### config.mk
export PLATFORM = ihp-sg13g2
export DESIGN_NAME = refresh
export DESIGN_NICKNAME = d
export VERILOG_FILES = /design/src/rtl/board_pkg.sv /design/src/rtl/column_compact.sv /design/src/rtl/refresh.sv
export SDC_FILE = /design/constraint.sdc
export NUM_CORES = 1
export LEC_CHECK = 0
export BUFFER_PORTS_ARGS = -buffer_cell sg13g2_buf_2
export CORE_MARGIN = 20
export CORE_UTILIZATION = 66
export DETAILED_ROUTE_END_ITERATION = 8
export PLACE_DENSITY = 0.88
export SLEW_MARGIN = 15
export SYNTH_ARGS = -nofsm -noshare
export SYNTH_HDL_FRONTEND = slang
export SYNTH_SLANG_ARGS = --single-unit
export TNS_END_PERCENT = 10
### constraint.sdc
create_clock -name clk -period 8.33 [get_ports clk]
set_clock_uncertainty 0.15 [all_clocks]
set_input_delay 2.0825 -clock clk [delete_from_list [all_inputs] [get_ports clk]]
set_output_delay 2.0825 -clock clk [all_outputs]
set_load 0.005 [all_outputs]
### src/rtl/board_pkg.sv
// Board geometry, cell type and the flat-bus cell index used by the gravity stage.
// Shared by the column compactor and the refresh top; no logic of its own.
package board_pkg;

  localparam int ROWS = 8;
  localparam int COLS = 8;
  localparam int CW   = 3;
  localparam int BW   = ROWS * COLS * CW;
  // Wide enough to hold 0..ROWS inclusive.
  localparam int RW   = $clog2(ROWS) + 1;

  typedef logic [CW-1:0] cell_t;

  localparam cell_t EMPTY = '0;

  function automatic int cell_idx(input int r, input int c);
    return (r * COLS + c) * CW;
  endfunction

endpackage

### src/rtl/column_compact.sv
// Drops the non-empty cells of one column to the bottom, preserving their order.
// Purely combinational, no backpressure; also reports whether anything moved and the empty count.
module column_compact
  import board_pkg::*;
(
  input  cell_t [ROWS-1:0] col_in,
  output cell_t [ROWS-1:0] col_out,
  output logic             col_changed,
  output logic [RW-1:0]    col_empty
);

  logic [RW-1:0] below;

  // A source cell lands at the slot equal to the number of gems beneath it.
  always_comb begin
    col_out = '0;
    below   = '0;
    for (int r = ROWS - 1; r >= 0; r--) begin
      if (col_in[r] != EMPTY) begin
        for (int d = 0; d < ROWS; d++) begin
          if (RW'(ROWS - 1 - d) == below) begin
            col_out[d] = col_in[r];
          end
        end
        below = below + 1'b1;
      end
    end
  end

  assign col_changed = (col_out != col_in);
  assign col_empty   = RW'(ROWS) - below;

endmodule

### src/rtl/refresh.sv
// Gravity stage: compacts every column of the board in one pass and registers the result.
// Latency 1 cycle, accepts a board every cycle, no backpressure.
module refresh
  import board_pkg::*;
(
  input  logic          clk,
  input  logic          rst_n,
  input  logic [BW-1:0] board,
  output logic [BW-1:0] new_board,
  output logic          changed,
  output logic [6:0]    empty_cnt
);

  cell_t [ROWS-1:0] col_in  [COLS];
  cell_t [ROWS-1:0] col_out [COLS];
  logic  [COLS-1:0] col_changed;
  logic  [RW-1:0]   col_empty [COLS];

  logic [BW-1:0] board_nxt;
  logic [6:0]    empty_sum;

  for (genvar c = 0; c < COLS; c++) begin : g_col
    for (genvar r = 0; r < ROWS; r++) begin : g_row
      assign col_in[c][r]                     = board[cell_idx(r, c) +: CW];
      assign board_nxt[cell_idx(r, c) +: CW]  = col_out[c][r];
    end

    column_compact u_col (
      .col_in      (col_in[c]),
      .col_out     (col_out[c]),
      .col_changed (col_changed[c]),
      .col_empty   (col_empty[c])
    );
  end

  always_comb begin
    empty_sum = '0;
    for (int c = 0; c < COLS; c++) begin
      empty_sum = empty_sum + 7'(col_empty[c]);
    end
  end

  always_ff @(posedge clk) begin
    if (!rst_n) begin
      new_board <= '0;
      changed   <= 1'b0;
      empty_cnt <= '0;
    end else begin
      new_board <= board_nxt;
      changed   <= |col_changed;
      empty_cnt <= empty_sum;
    end
  end

endmodule

==> key figures, run 1 <==
Run status
  – Status: finished, violations left
  – Violated checks: max-fanout violations

Route
  – Via count: approximately 31000
  – DRC viols: 0
  – Routed wl Metal3: 61050 um
  – Metal2 WL: about 55000 um
  – Starting DRC count in detailed routing: about 3600
  – Drt first pass iters: 5
  – DR WL/cell: around 35 um
  – DR WL Metal4: roughly 22000 um
  – Final wirelength: ~140000 um
  – DR vias/cell: approximately 7.6
  – Post-route ant nets: 0

Clock tree
  – Hold Buf Count CTS: 0
  – Clock transition at the registers of the reported paths: ~30 ps
  – Cell at the root of the clock tree: buf_8
  – CTS H-Tree Depth: 5
  – CTS max path bufs: 3
  – Cts bufs inserted: 49
  – CTS resizes: 0
  – Sink Count: 200
  – CTS tree: built
  – Postcts setup bufs: 0

Place
  – Routability Congestion: approximately 0.65
  – # port buffers: 393
  – HPWL Detailed: ~120000 um
  – Dpl cells: 4045
  – Place WS: 2130 ps

Yosys
  – Synth Register Bits: 200
  – Post-synthesis simple-gate area fraction: 30.88%
  – Xor/xnor share of the synthesized area: 6.122%
  – Cell taking the most area after synthesis: dfrbpq_1
  – Largest family of logic cells by synthesized area: simple AND/OR/NAND/NOR gates
  – Mapped Area: between 40000 and 50000 um2
  – Yosys warning count: 1
  – Synthesized instance count: 3715
  – Area contributors post-synth: dfrbpq_1 22%, a21oi_1 7.2%, o21ai_1 6.9%
  – Avg Synthesized Cell Area: ~12 um2
  – Count of different cell masters after synthesis: 38
  – Register area share after synthesis: 22.46%
  – Mux cell area share after synthesis: between 1 and 1.5%
  – Compound-Gate Fraction of Synth Area: 26.27%
  – Top cell type's share of synthesized area: 22.46%

Timing
  – Rel. slew slack: between 60% and 70%
  – Max-fanout violation count: 1
  – Achievable Freq: between 0.15 and 0.2 GHz
  – Final WS setup: between 2000 and 2500 ps
  – Minimum clock period after layout: approximately 6000 ps
  – RSZ-0062 raised after global routing: no
  – Setup tns final: 0 ps
  – Slew Limit Fails: 0
  – Final Cycle Share: ~72%
  – Final setup viols: 0
  – Worst slew pin tran: 787.7 ps
  – Final hold vios: 0
  – Hold slack: around 1800 ps

Power
  – Switching power: ~1.1 mW
  – Internal power: ~2.4 mW
  – PwrDens: 74.96 nW/um2
  – Power share of the combinational group: 34.2%
  – Seq pwr share: 40.5%
  – Net Sw Frac: 31.92%
  – Max IR drop VDD: a little over 3000 uV
  – Leak: ~1300 nW
  – Clk network pwr share: 25.3%

Finish
  – N_diodes: 0
  – Most common cell after layout, fill and taps aside: nor2_1
  – Non-filler cells, final: ~4000
  – Area Overhead vs Synth: 8.266%
  – Fraction of layout cells with a size suffix above 1: a little under an eighth
  – Final nets: roughly 4300
  – Commonest cells after routing, fill and taps aside: 396 x nor2_1, 393 x buf_2, 357 x nand2_1, 347 x a21oi_1, 333 x o21ai_1

Worst setup path
  – Worst path slowest cell: a221oi_1
  – CP Launch Type: input port
  – Crit-path cells: buf_2 -> nor3_1 -> buf_1 -> nor2_2 -> a22oi_1 -> o21ai_1 -> a221oi_1 -> o21ai_1 -> a221oi_1 -> xnor2_1 -> xnor2_1 -> xnor2_1 -> xnor2_1 -> xnor2_1 -> a21oi_1 -> nor4_2 -> a221oi_1 -> nor3_2 -> a21o_1 -> a21oi_2
  – CP Capture Type: flop
  – Crit path DAT: between 6000 and 7000 ps
  – Most used cell, CP: xnor2_1
  – Required time of the worst setup path: 8450 ps
  – WP buf/inv: 2
  – Crit path largest cell delay: a little under 500 ps
  – Crit path max fanout: 8
  – CP delay by family, top: compound AO/OA/AOI/OAI gates
  – Worst setup path class: in -> reg

Global routing
  – Grt peak-use layer: Metal2
  – GR Metal2 Demand/Resource: a little under half
  – Overall global routing resource usage: around a fifth
  – Metal4 Track Usage GR: under 10%
  – Largest net degree at the start of global routing: 17
  – Number of global-route vias before repair: roughly 28000
  – Antenna violations before repair: 1
  – Total gr overflow: 0
  – Grt Metal3 use: 31.49%
  – Global-route wire length before repair: between 200000 and 250000 um

Floorplanning
  – N_taps: 0
  – Chip Width: 297.1 um
  – Die Footprint: 88280 um2
  – IO Pins: 394
  – Initial Util: between 60% and 70%
  – DIE HEIGHT: 297.1 um
  – Core area: between 60000 and 70000 um2
  – Row count: 67

Min path
  – Hold Crit Class: in -> reg

Flow run
  – Max-Cap Viols: 0
[power groups by stage]
| stage | clock network [mW] | logic [mW] | registers [mW] |
|---|---|---|---|
| floorplan | 0 | 0.850 | 1.44 |
| global placement | 0 | 1.14 | 1.44 |
| detailed placement | 0 | 1.16 | 1.44 |
| CTS | 0.893 | 1.17 | 1.43 |
| global route | 0.930 | 1.30 | 1.44 |
| finish | 0.895 | 1.21 | 1.43 |
[stage by stage]
stage	total power, mW	util (%)	cell area, um2
after floorplan	2.292	-	45080
after global placement	2.582	70.26	45690
after detailed placement	2.601	70.26	45690
after CTS	3.492	72.64	47240
after global routing	3.667	72.64	47240
final	3.541	72.64	47240
[Yosys cell counts]
master and n:
nor2_2 3, nand3_1 120, nor4_2 2, or3_1 65, and3_1 14, and4_1 12
inv_8 1, xor2_1 30, mux2_2 1, nor2_1 396, or3_2 1, buf_8 15
buf_16 4, and2_1 107, nor2b_1 26, a22oi_1 182, tiehi 1, buf_4 57
inv_1 109, a21o_1 68, nor3_2 14, a21oi_2 3, nand4_1 73, or4_1 6
buf_2 131, nor4_1 86, xnor2_1 154, nand3b_1 13, or2_1 45, buf_1 341
a21oi_1 347, dfrbpq_1 200, nor3_1 155, mux2_1 31, a221oi_1 166, nand2_1 357
nand2b_1 46, o21ai_1 333
[registers in the layout, summed over array words and instances (netlist names)]
name,cells
new_board,192
empty_cnt,7
changed,1
[routing by layer]
| metal | up-vias | part of all wire, % |
|---|---|---|
| Metal3 | 3112 | 43 |
| Metal1 | 13710 | - |
| Metal4 | 314 | 16 |
| Metal5 | - | 2.4 |
| Metal2 | 13900 | 39 |
[final timing paths]
| check | slack, ps | depth (start not counted) | startpoint | endpoint |
|---|---|---|---|---|
| worst max-delay path | 2300 | 20 | board[167] | empty_cnt[5] |
| worst min-delay path | 1750 | 2 | rst_n | new_board[151] |
[logic make-up after synthesis]
group	Yosys count
compound gates	1099
simple gates	1541
mux	32
xor+xnor	184
buf+inv	658
other cells	1
flops	200
[layout make-up]
type / count / area [um2]
clock buffer: 49 / 1504
timing repair buffer: 679 / 5641
clock inverter: 8 / 43.55
fill: 3329 / 17800
sequential: 200 / 9798
multi-input combinational: 2856 / 28190
tie: 200 / 1452
inverter: 110 / 611.5
Note: power is estimated with default switching activity, not from simulation.
==> inputs of run 2 (changes only) <==
Settings changed: CORE_UTILIZATION 66 to 61, PLACE_DENSITY 0.88 to 0.82.
Clock period 8.33 ns to 5.85 ns, I/O delays scaled along.
==> run 2 against run 1 <==
The flow still finishes with violations (max-fanout violations). Power is 43% higher. Core utilization is 5.4 points lower. Die area is 7.1% higher. Highest routed layer unchanged.
==> key figures, run 2 (synthesized netlist as in run 1, its figures left out) <==
Run status
  – Status: finished, violations left
  – Violated checks: max-fanout violations

Power
  – Max IR drop VDD: 5275 uV (+71%)
  – Leak: 1642 nW (+23%)
  – Total power draw: 5.054 mW (+43%)
  – PwrDens: 106.5 nW/um2 (+42%)

Finish
  – Fraction of layout cells with a size suffix above 1: 11.35% (-0.037 points)
  – Area Overhead vs Synth: 8.790%
  – Commonest cells after routing, fill and taps aside: 396 x nor2_1, 395 x buf_2, 357 x nand2_1, 347 x a21oi_1, 333 x o21ai_1
  – Final Util: 67.22% (-5.4 points)
  – Max FFs per register: 192 (unchanged)
  – Top reg by flops: new_board
  – Most common cell after layout, fill and taps aside: nor2_1
  – Final nets: 4321 (+0.72%)
  – Regs by FF count: new_board (192), empty_cnt (7), changed (1)
  – N_diodes: 0 (unchanged)

Worst setup path
  – Worst path depth: 19 (-5.0%)
  – WP buf/inv: 2 (unchanged)
  – CP Capture Type: flop
  – Crit path DAT: 5350 ps (-800 ps)
  – CP Launch Type: input port
  – Crit path max fanout: 8 (unchanged)
  – Required time of the worst setup path: 5970 ps (-2480 ps)
  – Crit-path cells: buf_2 -> nor3_1 -> buf_1 -> nand3_1 -> a221oi_1 -> nor2_1 -> o21ai_1 -> nand3_1 -> a221oi_1 -> xnor2_1 -> xnor2_1 -> xnor2_1 -> xnor2_1 -> nand2_1 -> nand4_1 -> a221oi_1 -> nor3_2 -> a21o_1 -> a21oi_2
  – Worst setup path class: in -> reg
  – CP delay by family, top: compound AO/OA/AOI/OAI gates
  – Most used cell, CP: xnor2_1
  – Crit path largest cell delay: 500 ps (about the same)
  – Worst path slowest cell: a221oi_1

Timing
  – Final hold vios: 0 (unchanged)
  – Rel. slew slack: 72.41% (+3.8 points)
  – Worst slew pin tran: 691.8 ps (-95.81 ps)
  – Final setup viols: 0 (unchanged)
  – Achievable Freq: between 0.15 and 0.2 GHz
  – Setup tns final: 0 ps (unchanged)
  – Final Cycle Share: between 80 and 90%
  – Minimum clock period after layout: about 5200 ps
  – Slew Limit Fails: 0 (unchanged)
  – RSZ-0062 raised after global routing: no
  – Max-fanout violation count: 1 (unchanged)

Clock tree
  – Cts bufs inserted: 49 (unchanged)
  – CTS max path bufs: 3 (unchanged)
  – Postcts setup bufs: 0 (unchanged)
  – Sink Count: 200 (unchanged)
  – Cell at the root of the clock tree: buf_8
  – CTS H-Tree Depth: 5 (unchanged)
  – Clock transition at the registers of the reported paths: 40 ps (about the same)
  – CTS tree: built
  – CTS resizes: 0 (unchanged)
  – Hold Buf Count CTS: 0 (unchanged)

Route
  – DR vias/cell: 7.420 (-1.9%)
  – Via count: 30670 (-1.2%)
  – Uppermost layer routed: Metal5
  – Post-route ant nets: 0 (unchanged)
  – Metal2 WL: 55560 um (+1.1%)
  – DRC viols: 0 (unchanged)
  – DR WL/cell: 34.77 um (+0.67%)
  – Routed wl Metal3: 64060 um (+4.9%)
  – Starting DRC count in detailed routing: 4073 (+14%)
  – Drt first pass iters: 5 (unchanged)
  – Final wirelength: 143700 um (+1.4%)
  – DR WL Metal4: 21220 um (-4.7%)

Floorplanning
  – DIE HEIGHT: 307.5 um (+3.5%)
  – Row count: 70 (+4.5%)
  – IO Pins: 394 (unchanged)
  – Die Footprint: 94530 um2 (+7.1%)
  – Chip Width: 307.5 um (+3.5%)
  – Initial Util: 61.79% (-5.3 points)
  – Core area: 70620 um2 (+8.6%)
  – N_taps: 0 (unchanged)

Global routing
  – Antenna violations before repair: 1 (unchanged)
  – Overall global routing resource usage: 19.05% (-0.97 points)
  – Global-route wire length before repair: 205700 um (+0.49%)
  – Number of global-route vias before repair: 27750 (-0.78%)
  – Total gr overflow: 0 (unchanged)
  – Largest net degree at the start of global routing: 17 (unchanged)

Place
  – HPWL Detailed: 119300 um (+2.9%)
  – # port buffers: 393 (unchanged)
  – Routability Congestion: 0.6837 (+4.9%)

Flow run
  – Max-Cap Viols: 0 (unchanged)

Min path
  – Hold Path Stages: 3 (+1)
  – Hold Crit Class: in -> reg
==> run 2: cell count changes in the layout (fill, tap and decap cells not counted) <==
cell | previous run | this run
buf_1 | 286 | 315
buf_2 | 393 | 395
==> run 2: per-stage QoR <==
| stage | cell area (um2) | hold slack (ps) | setup slack, ps | std cells |
|---|---|---|---|---|
| global placement | 45920 | 1519 | 574.9 | 4076 |
| global route | 47470 | 1077 | 398.3 | 4133 |
| detailed placement | 45920 | 1519 | 402.7 | 4076 |
| CTS | 47470 | 1085 | 818.7 | 4133 |
| finish | 47470 | 1129 | 622.1 | 4133 |
| floorplan | 45080 | 1411 | 1300 | 3914 |
==> run 2: layer usage <==
metal	vias to the layer above	global-route usage, %
Metal1	13770	-
Metal2	13910	42.34
Metal3	2709	31.00
Metal4	283	3.627
Metal5	-	0.6221
==> run 2: final cells by class <==
cell class              instances  area (um2)
tie cells                     200        1452
multi-input cells            2856       28190
inverters                     110       611.5
repair buffers                710        5870
clock inverters                 8       43.55
clock buffers                  49        1504
flip-flops and latches        200        9798
fillers                      3887       23150
==> run 2: path summary, 6_finish.rpt <==
check,start,slack (ps),to
worst max-delay path,board[111],620,empty_cnt[5]
worst min-delay path,board[105],1130,new_board[105]
==> run 2: power breakdown <==
part | switching (mW) | internal, mW
sequential | 0.0257 | 2.01
clock | 0.467 | 0.818
combinational | 1.13 | 0.603
total | 1.62 | 3.43
==> run 2: tightest hold or removal path, cell delays in order <==
cell and delay [ps]:
buf_2 80, nand2_1 40, a21oi_1 50
